==> src/rtl/divider_arbiter.sv <==
// divider_arbiter: round-robin share of one combinational divider between two requesters
// Ports:
//   CLK, RST                      clock (rising edge), synchronous active-high reset
//   REQ_Valid/REQ_Ready [1:0]     per-requester request handshake (bit n = requester n)
//   REQn_OperA/REQn_OperD         requester n dividend / divisor
//   RSP_Valid/RSP_Ready [1:0]     per-requester response handshake, RSP_Valid one-hot
//   RSP_Quotient/Remainder/DivZero registered result returned to the owner
//   Div_OperA/Div_OperD           registered operands driven to the divider
//   Div_Quotient/Div_Remainder    divider results
//   Busy                          high whenever an operation is in flight
module divider_arbiter #(
   parameter int DEVIDENT_LENGTH = 10,
   parameter int DIVISOR_LENGTH  = 5,
   parameter int DIV_LATENCY     = 1
) (
   input  logic                       CLK,
   input  logic                       RST,
   input  logic [1:0]                 REQ_Valid,
   output logic [1:0]                 REQ_Ready,
   input  logic [DEVIDENT_LENGTH-1:0] REQ0_OperA,
   input  logic [DIVISOR_LENGTH-1:0]  REQ0_OperD,
   input  logic [DEVIDENT_LENGTH-1:0] REQ1_OperA,
   input  logic [DIVISOR_LENGTH-1:0]  REQ1_OperD,
   output logic [1:0]                 RSP_Valid,
   input  logic [1:0]                 RSP_Ready,
   output logic [DEVIDENT_LENGTH-1:0] RSP_Quotient,
   output logic [DIVISOR_LENGTH-1:0]  RSP_Remainder,
   output logic                       RSP_DivZero,
   output logic [DEVIDENT_LENGTH-1:0] Div_OperA,
   output logic [DIVISOR_LENGTH-1:0]  Div_OperD,
   input  logic [DEVIDENT_LENGTH-1:0] Div_Quotient,
   input  logic [DIVISOR_LENGTH-1:0]  Div_Remainder,
   output logic                       Busy
);
   localparam int CW = DIV_LATENCY > 1 ? $clog2(DIV_LATENCY) : 1;
   typedef enum logic [1:0] {ST_IDLE, ST_WAIT, ST_RESP} state_t;
   state_t                     state_q, state_d;
   logic                       last_grant_q, last_grant_d;
   logic                       owner_q, owner_d;
   logic [CW-1:0]              cnt_q, cnt_d;
   logic [DEVIDENT_LENGTH-1:0] rsp_quo_q, rsp_quo_d;
   logic [DIVISOR_LENGTH-1:0]  rsp_rem_q, rsp_rem_d;
   logic                       rsp_dz_q, rsp_dz_d;
   logic [DEVIDENT_LENGTH-1:0] div_a_q, div_a_d;
   logic [DIVISOR_LENGTH-1:0]  div_d_q, div_d_d;
   logic [1:0]                 grant, accept;
   logic [DEVIDENT_LENGTH-1:0] sel_a;
   logic [DIVISOR_LENGTH-1:0]  sel_d;
   // contention goes to whichever requester was not served last
   assign grant     = (&REQ_Valid) ? (last_grant_q ? 2'b01 : 2'b10) : REQ_Valid;
   assign REQ_Ready = (state_q == ST_IDLE) ? grant : 2'b00;
   assign accept    = REQ_Valid & REQ_Ready;
   assign sel_a     = accept[1] ? REQ1_OperA : REQ0_OperA;
   assign sel_d     = accept[1] ? REQ1_OperD : REQ0_OperD;
   assign RSP_Valid = (state_q == ST_RESP) ? (owner_q ? 2'b10 : 2'b01) : 2'b00;
   assign RSP_Quotient  = rsp_quo_q;
   assign RSP_Remainder = rsp_rem_q;
   assign RSP_DivZero   = rsp_dz_q;
   assign Div_OperA     = div_a_q;
   assign Div_OperD     = div_d_q;
   assign Busy          = state_q != ST_IDLE;
   always_comb begin
      state_d      = state_q;
      last_grant_d = last_grant_q;
      owner_d      = owner_q;
      cnt_d        = cnt_q;
      rsp_quo_d    = rsp_quo_q;
      rsp_rem_d    = rsp_rem_q;
      rsp_dz_d     = rsp_dz_q;
      div_a_d      = div_a_q;
      div_d_d      = div_d_q;
      case (state_q)
         ST_IDLE: if (|accept) begin
            last_grant_d = accept[1];
            owner_d      = accept[1];
            // a zero divisor is answered directly and never reaches the divider
            if (sel_d == '0) begin
               rsp_quo_d = '1;
               rsp_rem_d = '0;
               rsp_dz_d  = 1'b1;
               state_d   = ST_RESP;
            end else begin
               div_a_d = sel_a;
               div_d_d = sel_d;
               cnt_d   = '0;
               state_d = ST_WAIT;
            end
         end
         ST_WAIT: begin
            cnt_d = cnt_q + CW'(1);
            if (cnt_q == CW'(DIV_LATENCY - 1)) begin
               rsp_quo_d = Div_Quotient;
               rsp_rem_d = Div_Remainder;
               rsp_dz_d  = 1'b0;
               state_d   = ST_RESP;
            end
         end
         ST_RESP: state_d = RSP_Ready[owner_q] ? ST_IDLE : ST_RESP;
         default: state_d = ST_IDLE;
      endcase
   end
   always_ff @(posedge CLK) begin
      if (RST) begin
         state_q      <= ST_IDLE;
         last_grant_q <= 1'b1;
         owner_q      <= 1'b0;
         cnt_q        <= '0;
         rsp_quo_q    <= '0;
         rsp_rem_q    <= '0;
         rsp_dz_q     <= 1'b0;
         div_a_q      <= '0;
         div_d_q      <= '0;
      end else begin
         state_q      <= state_d;
         last_grant_q <= last_grant_d;
         owner_q      <= owner_d;
         cnt_q        <= cnt_d;
         rsp_quo_q    <= rsp_quo_d;
         rsp_rem_q    <= rsp_rem_d;
         rsp_dz_q     <= rsp_dz_d;
         div_a_q      <= div_a_d;
         div_d_q      <= div_d_d;
      end
   end
endmodule

==> config.mk <==
export PLATFORM = asap7
export DESIGN_NAME = divider_arbiter
export DESIGN_NICKNAME = d
export VERILOG_FILES = /design/src/rtl/divider_arbiter.sv
export SDC_FILE = /design/constraint.sdc
export NUM_CORES = 1
export LEC_CHECK = 0
export BUFFER_PORTS_ARGS = -buffer_cell BUFx2_ASAP7_75t_R
export CAP_MARGIN = 20
export CORE_UTILIZATION = 45
export CORNER = BC
export CTS_CLUSTER_SIZE = 30
export DETAILED_ROUTE_END_ITERATION = 7
export GPL_TIMING_DRIVEN = 0
export PLACE_DENSITY = 0.78
export SLEW_MARGIN = 10
export SYNTH_ARGS = -nofsm -noshare
export SYNTH_HDL_FRONTEND = slang
export SYNTH_SLANG_ARGS = --single-unit
==> constraint.sdc <==
# times in ps, capacitances in fF
create_clock -name CLK -period 200 [get_ports CLK]
set_input_delay 30 -clock CLK [delete_from_list [all_inputs] [get_ports CLK]]
set_output_delay 30 -clock CLK [all_outputs]
set_load 2 [all_outputs]
==> flow_summary.json, run 1 <==
{
  "status": "completed",
  "instances_no_fill": 380,
  "final_antenna_net_count": 0,
  "powerDensity_nw_per_um2": 41000,
  "hold_class": "in2reg",
  "io_buffers": 85,
  "row_count": 28,
  "p_sw_frac": 0.368,
  "fin_util": 0.651,
  "maxCapViolations": 0,
  "synthTopCellsByArea": "DFFHQNx1 37%, INVx1 8.0%, AOI221x1 7.3%",
  "clkSlewWorstSetupHoldPaths_ps": 27,
  "grt_setup_unrepaired": "yes",
  "cts_tree": "done",
  "dp_cells": 362,
  "diodes": 0,
  "seqPwrFrac": 0.316,
  "numCtsBuffers": 5,
  "die-area_um2": 97.9,
  "h-tree-depth": 2,
  "synth.top_cell.area_share": 0.374,
  "syn_nets": 272,
  "critPathLaunchType": "flip-flop",
  "yosys_warnings": 1,
  "syn_area_um2": 28.1,
  "place_congestion": 0.511,
  "vdd_drop_max_mv": 8.35,
  "drtIter0Drc": 36,
  "grtUsageTotal": 0.0776,
  "combPwrFrac": 0.535,
  "ioPinCount": 87,
  "dp_slack_ps": -3.41,
  "p_total_mw": 1.58,
  "overflow": 0,
  "synthCells": 221,
  "total_leakage_power_nw": 23.1,
  "dp_hpwl_um": 464,
  "clock_sinks": 36,
  "multi_input_area_um2": 14.1,
  "drt_first_pass_iters": 2,
  "drive_above_1_share": 0.522,
  "syn_to_final_growth_pct": 37.3,
  "initial_core_util": 0.474,
  "final_area_um2": 38.5,
  "grt_max_degree": 17,
  "fmax_ghz": 5.07,
  "slew_violations": 0,
  "grt_first_pass_wirelength_um": 971,
  "crit_type": "reg2reg",
  "clockRootBuffer": "BUFx2",
  "cp_num_buf_inv": 3,
  "cts_buffer_depth": 2,
  "ys_seq_elements": 36,
  "crit_arrival_ps": 228,
  "yosysUniqueCellTypes": 30,
  "wl_per_cell_um": 1.61,
  "path_cells": "BUFx6f > BUFx6f > OA211x2 > OR2x2 > OA21x2 > BUFx2 > AND4x2 > AOI211x1",
  "yosysSeqAreaShare": 0.374,
  "avgSynthCellArea_um2": 0.127,
  "yosys-top-cells-count": "51 x INVx1, 36 x DFFHQNx1, 23 x NAND2x1",
  "viasPerCell": 5.96,
  "cpPeakStageDelay_ps": 50,
  "clkLatencyLatePin_ps": 39,
  "worst_clock_skew_ps": 3.58,
  "cp_common_cell": "BUFx6f",
  "p_clk_frac": 0.149,
  "regArea_um2": 10.5,
  "cpLargestDelayFamily": "compound AO/OA/AOI/OAI gates",
  "synth_flop_cell": "DFFHQNx1",
  "power.switching_mw": 0.581,
  "async_reset_ff_frac": 0,
  "setup_viol": 0,
  "drc_errors": 0,
  "post-route-period-util": 0.986,
  "core_um2": 59.2,
  "required_ps": 231,
  "maxSlewHeadroom": 0.863,
  "fillers": 322,
  "hold_viol": 0,
  "synth_most_common_cell": "INVx1",
  "crit_path_max_fanout": 5,
  "dieWidth_um": 9.90,
  "cp_slowest_cell": "DFFHQNx2",
  "nNetsFinal": 374,
  "fin_ws_ps": 2.72,
  "period_minus_slack_ps": 197,
  "first_global_vias": 2136,
  "dpl_cell_area_um2": 35.9,
  "tns_ps": 0,
  "fin_hold_ws_ps": 1.58,
  "worst_pin_slew_ps": 43.9,
  "die_h_um": 9.90,
  "wirelength_um": 613,
  "synth_top_cell_by_area": "DFFHQNx1",
  "end_kind": "flip-flop",
  "vias": 2263,
  "intPower_mw": 0.999
}
==> worst register-to-register path: cells and delay by family (launching register included) <==
kind / cells / stage delay, ps
AOI/OAI and AO/OA: 3 / 55
buffers and inverters: 3 / 49
and+or+nand+nor: 2 / 35
DFF: 1 / 50
==> what timing repair did <==
item                       4_1_cts  5_1_grt
setup endpoints to repair       12       29
hold buffers                     0        1
gates resized for setup          9        9
cloned                           1        1
hold endpoints to repair         0        1
pin swaps                        2        3
setup buffers                    7        2
==> power groups by stage <==
stage / Sequential [mW] / Combinational, mW / Clock, mW
6_report: 0.499 / 0.846 / 0.236
2_1_floorplan: 0.505 / 0.586 / 0
3_5_place_dp: 0.511 / 0.750 / 0
3_3_place_gp: 0.510 / 0.747 / 0
4_1_cts: 0.497 / 0.817 / 0.238
5_1_grt: 0.504 / 0.882 / 0.247
==> metal layers <==
layer	vias to the layer above	routed length (um)	global-route usage	share of wire
M1	935	-	-	-
M2	1126	235	0.165	0.38
M3	140	259	0.135	0.42
M4	62	51	0.0310	0.083
M5	0	66	0.0551	0.11
M6	0	0	0	0
M7	-	0	0	0
==> cell type report <==
type / instances / share of cell area
Multi-Input combinational cell: 120 / 0.366
Sequential cell: 36 / 0.273
Timing Repair Buffer: 96 / 0.190
Inverter: 52 / 0.0617
Tap cell: 56 / 0.0424
Buffer: 12 / 0.0379
Clock buffer: 7 / 0.0269
Clock inverter: 1 / 0.00189
==> cell families (layout without fill, tap and decap cells) <==
kind of cell           after synthesis  in the layout  share of synthesized area
buffers and inverters               66            168                      0.136
AND/OR/NAND/NOR                     58             59                      0.198
AO/OA/AOI/OAI                       61             61                      0.292
flip-flops                          36             36                      0.374
==> cells in the final DEF (no fill, tap or decap), drive strengths merged, types with 3 or more instances in the layout <==
master,n
AND2,17
AND3,6
AND4,5
AO21,18
AOI211,6
AOI221,10
BUF,115
DFFHQN,36
INV,53
NAND2,23
NAND3,3
OA21,3
OA211,15
==> path summary, 6_finish.rpt <==
check                     endpoint  slack, ps  cells after the start              from
setup / recovery  RSP_Remainder[2]          3                      8        state_q[0]
hold / removal     RSP_Quotient[9]          2                      2               RST
setup reg to reg  RSP_Remainder[2]          3                      8        state_q[0]
hold reg to reg   RSP_Remainder[4]         41                      1  RSP_Remainder[4]
==> state kept, by name, summed over array words and instances, names as in the netlist <==
name and flops:
Div_OperA 10, RSP_Quotient 10, Div_OperD 5, RSP_Remainder 5, state_q 2, RSP_DivZero 1, cnt_q 1, last_grant_q 1
owner_q 1
Note: power is estimated with default switching activity, not from simulation.
==> inputs of run 2 (changes only) <==
--- a/config.mk
+++ b/config.mk
@@ -7,12 +7,11 @@
 export LEC_CHECK = 0
 export BUFFER_PORTS_ARGS = -buffer_cell BUFx2_ASAP7_75t_R
 export CAP_MARGIN = 20
-export CORE_UTILIZATION = 45
+export CORE_UTILIZATION = 35
 export CORNER = BC
 export CTS_CLUSTER_SIZE = 30
 export DETAILED_ROUTE_END_ITERATION = 7
 export GPL_TIMING_DRIVEN = 0
-export PLACE_DENSITY = 0.78
 export SLEW_MARGIN = 10
 export SYNTH_ARGS = -nofsm -noshare
 export SYNTH_HDL_FRONTEND = slang
==> flow_summary.json, run 2 (synthesis gave the netlist of run 1 again) <==
{
  "status": "completed",
  "tns_ps": 0,
  "p_clk_frac": 0.138,
  "grt_setup_unrepaired": "yes",
  "period_minus_slack_ps": 199,
  "first_global_vias": 2151,
  "r2r-start": "state_q[0]",
  "row_count": 32,
  "syn_to_final_growth_pct": 34.0,
  "clkSlewWorstSetupHoldPaths_ps": 26,
  "dieWidth_um": 11.0,
  "min_delay_path_depth": 2,
  "dp_cells": 370,
  "crit_type": "reg2out",
  "die_h_um": 11.0,
  "powerDensity_nw_per_um2": 39600,
  "ioPinCount": 87,
  "final_common_cell": "BUFx2",
  "dpl_cell_area_um2": 36.1,
  "wl_per_cell_um": 1.52,
  "final_area_um2": 37.6,
  "drtIter0Drc": 55,
  "combPwrFrac": 0.529,
  "hold_viol": 0,
  "die-area_um2": 120,
  "grt_first_pass_wirelength_um": 941,
  "viasPerCell": 5.60,
  "drt_first_pass_iters": 2,
  "p_total_mw": 1.49,
  "numCtsBuffers": 5,
  "clockRootBuffer": "BUFx2",
  "intPower_mw": 0.943,
  "slew_violations": 0,
  "reg2reg_to": "RSP_Quotient[0]",
  "post-route-period-util": 0.997,
  "io_buffers": 85,
  "cts_buffer_depth": 2,
  "hold_class": "in2reg",
  "vdd_drop_max_mv": 8.36,
  "crit_arrival_ps": 169,
  "final_antenna_net_count": 0,
  "hold_end": "RSP_Quotient[8]",
  "drive_above_1_share": 0.508,
  "power.switching_mw": 0.547,
  "nNetsFinal": 367,
  "final_cell_mix": "91 x BUFx2, 50 x INVx1, 34 x DFFHQNx1",
  "hp-start": "RST",
  "vias": 2133,
  "maxCapViolations": 0,
  "cts_tree": "done",
  "worst_clock_skew_ps": 2.99,
  "dp_hpwl_um": 464,
  "maxSlewHeadroom": 0.857,
  "seqPwrFrac": 0.333,
  "instances_no_fill": 381,
  "fmax_ghz": 5.02,
  "p_sw_frac": 0.367,
  "diodes": 0,
  "clkLatencyLatePin_ps": 38,
  "core_um2": 77.0,
  "h-tree-depth": 2,
  "overflow": 0,
  "initial_core_util": 0.364,
  "grtUsageTotal": 0.0602,
  "end_kind": "output pin",
  "setup_viol": 0,
  "crit_path_max_fanout": 10,
  "r2r_cells": 7,
  "grt_max_degree": 17,
  "reg2reg_slack_ps": 3,
  "drc_errors": 0,
  "total_leakage_power_nw": 21.8,
  "clock_sinks": 36,
  "required_ps": 170,
  "worst_pin_slew_ps": 45.7,
  "critPathLaunchType": "flip-flop",
  "wirelength_um": 579,
  "place_congestion": 0.527
}
[run 2: final cells by class]
cell class | count | area, um2
Clock buffer | 8 | 0.948
Fill cell | 447 | 39.4
Multi-Input combinational cell | 119 | 13.8
Inverter | 52 | 2.35
Buffer | 11 | 1.31
Timing Repair Buffer | 91 | 6.79
Sequential cell | 36 | 10.5
Tap cell | 64 | 1.87
[run 2: worst max-delay path, stage by stage (launching register included)]
cell	delay (ps)
DFFHQNx2	50
BUFx3	19
BUFx6f	16
INVx1	10
AND3x1	20
BUFx2	16
[run 2: stage by stage]
step	hold WS (ps)	setup WS, ps	util
finish	2.52	0.658	0.488
CTS	1.95	-0.0586	0.488
floorplan	34.7	7.25	-
global route	0.738	-5.17	0.488
global placement	40.2	-5.73	0.469
detailed placement	40.5	-7.30	0.469
[run 2: power by group through the flow]
stage          clock, mW  sequential, mW  combinational [mW]
2_1_floorplan          0           0.505               0.586
3_3_place_gp           0           0.511               0.753
3_5_place_dp           0           0.512               0.754
4_1_cts            0.209           0.497               0.797
5_1_grt            0.215           0.502               0.829
6_report           0.205           0.496               0.788
[run 2: how the worst max path moves through the flow]
stage,slack (ps),endpoint,start,depth (start not counted)
detailed placement,-7,Div_OperA[7],state_q[0],7
global placement,-6,Div_OperA[4],state_q[0],7
CTS,-0.06,RSP_Valid[1],state_q[1],5
floorplan,7,Div_OperA[1],state_q[0],7
global route,-5,RSP_Valid[1],state_q[1],5
finish,0.7,RSP_Valid[1],state_q[1],5
[run 2: timing repair]
item / in CTS / in global routing
pin swaps: 1 / 1
resized for setup: 7 / 3
hold buffers: 0 / 0
setup buffers: 6 / 0
endpoints found under the setup margin: 12 / 23
[run 2: metal layers]
metal  GRT usage  up-vias  routed length, um
M5        0.0252        0                 32
M7             0        -                  0
M1             -      920                  -
M2         0.141     1048                257
M4        0.0399       35                 66
M6             0        0                  0
M3        0.0933      130                223
==> inputs of run 3 (changes only) <==
--- a/config.mk
+++ b/config.mk
@@ -5,7 +5,7 @@
 export SDC_FILE = /design/constraint.sdc
 export NUM_CORES = 1
 export LEC_CHECK = 0
-export BUFFER_PORTS_ARGS = -buffer_cell BUFx2_ASAP7_75t_R
+export BUFFER_PORTS_ARGS = -buffer_cell BUFx4_ASAP7_75t_R
 export CAP_MARGIN = 20
 export CORE_UTILIZATION = 35
 export CORNER = BC
==> flow_summary.json, run 3 (synthesis gave the netlist of run 1 again) <==
{
  "status": "completed",
  "critPathLaunch": "state_q[1]",
  "reg2reg_to": "cnt_q",
  "end_kind": "output pin",
  "dieWidth_um": 11.0,
  "final_cell_mix": "84 x BUFx4, 50 x INVx1, 34 x DFFHQNx1",
  "io_buffers": 85,
  "hold_end": "RSP_Quotient[8]",
  "power.switching_mw": 0.554,
  "final_common_cell": "BUFx4",
  "hold_viol": 0,
  "clkSlewWorstSetupHoldPaths_ps": 25,
  "syn_to_final_growth_pct": 43.6,
  "fmax_ghz": 5.14,
  "row_count": 32,
  "p_sw_frac": 0.361,
  "worst_pin_slew_ps": 45.7,
  "hold_class": "in2reg",
  "h-tree-depth": 2,
  "total_leakage_power_nw": 24.6,
  "fin_hold_ws_ps": 2.71,
  "ioPinCount": 87,
  "final_antenna_net_count": 0,
  "combPwrFrac": 0.563,
  "viasPerCell": 5.66,
  "maxCapViolations": 0,
  "worst_clock_skew_ps": 2.78,
  "hp-start": "RST",
  "seqPwrFrac": 0.327,
  "setup_viol": 0,
  "dp_slack_ps": -7.43,
  "period_minus_slack_ps": 194,
  "min_delay_path_depth": 2,
  "grt_max_degree": 20,
  "dpl_cell_area_um2": 38.6,
  "clockRootBuffer": "BUFx2",
  "grt_first_pass_wirelength_um": 972,
  "final_area_um2": 40.3,
  "grtUsageTotal": 0.0621,
  "cts_buffer_depth": 2,
  "reg2reg_slack_ps": 6,
  "drt_first_pass_iters": 2,
  "drive_above_1_share": 0.517,
  "numCtsBuffers": 5,
  "p_total_mw": 1.54,
  "p_clk_frac": 0.110,
  "required_ps": 170,
  "fin_ws_ps": 5.52,
  "place_congestion": 0.533,
  "critPathLaunchType": "flip-flop",
  "overflow": 0,
  "post-route-period-util": 0.972,
  "powerDensity_nw_per_um2": 38100,
  "clkLatencyLatePin_ps": 38,
  "core_um2": 77.0,
  "crit_arrival_ps": 164,
  "first_global_vias": 2124,
  "die_h_um": 11.0,
  "diodes": 0,
  "nNetsFinal": 371,
  "cts_tree": "done",
  "wirelength_um": 603,
  "crit_type": "reg2out",
  "maxSlewHeadroom": 0.857,
  "hold_buffers": 0,
  "crit_path_max_fanout": 4,
  "drc_errors": 0,
  "drtIter0Drc": 18,
  "wl_per_cell_um": 1.57,
  "fillers": 424,
  "r2r-start": "state_q[0]",
  "r2r_cells": 7,
  "initial_core_util": 0.364,
  "vias": 2178,
  "vdd_drop_max_mv": 7.37,
  "dp_hpwl_um": 482,
  "slew_violations": 0,
  "clock_sinks": 36,
  "intPower_mw": 0.982,
  "die-area_um2": 120
}
[run 3: changes by cell type in the layout (fill, tap and decap cells not counted), sizes merged]
cell,previous run,this run
BUF,110,113
INV,52,53
[run 3: final cells by class]
class | instances | area, um2 | area share
multi-input combinational | 119 | 13.9 | 0.346
sequential | 36 | 10.5 | 0.261
timing repair buffer | 96 | 9.74 | 0.242
inverter | 52 | 2.35 | 0.0583
tap | 64 | 1.87 | 0.0463
buffer | 10 | 1.14 | 0.0282
clock buffer | 7 | 0.671 | 0.0166
clock inverter | 1 | 0.0729 | 0.00181
[run 3: how the worst max path moves through the flow]
stage                                  to  cells past startpoint  slack (ps)
final                        REQ_Ready[0]                      3           6
after global routing      RSP_Quotient[2]                      6        -0.2
after CTS                    REQ_Ready[0]                      4          -8
after detailed placement     Div_OperA[4]                      7          -7
after global placement       Div_OperA[4]                      7          -6
after floorplan              Div_OperA[1]                      7           7
[run 3: power by group through the flow]
stage | logic, mW | clock network, mW | registers (mW)
floorplan | 0.586 | 0 | 0.505
finish | 0.865 | 0.169 | 0.503
global route | 0.908 | 0.179 | 0.509
global placement | 0.824 | 0 | 0.511
detailed placement | 0.823 | 0 | 0.512
CTS | 0.837 | 0.173 | 0.499
[run 3: per-layer routing]
metal	vias to the layer above	GRT usage	routed length, um
M6	0	0	0
M2	1090	0.144	265
M4	36	0.0415	73
M7	-	0	0
M3	124	0.0986	233
M1	928	-	-
M5	0	0.0245	31
[run 3: stage by stage]
step | utilization | instances | setup TNS (ps)
2_1_floorplan | - | 221 | 0
3_3_place_gp | 0.501 | 370 | -61.4
3_5_place_dp | 0.501 | 370 | -70.6
4_1_cts | 0.514 | 379 | -8.42
5_1_grt | 0.523 | 385 | -0.221
6_report | 0.523 | 385 | 0
[run 3: worst max-delay path: stages (launching register included)]
cell and delay, ps:
DFFHQNx2 56, AND2x4 22, OA211x2 27, BUFx4 20
[run 3: what timing repair did]
item | in CTS | in global routing
resized for setup | 7 | 4
gates cloned | 0 | 0
endpoints found under the setup margin | 14 | 15
setup buffers | 3 | 8
pin swaps | 1 | 3
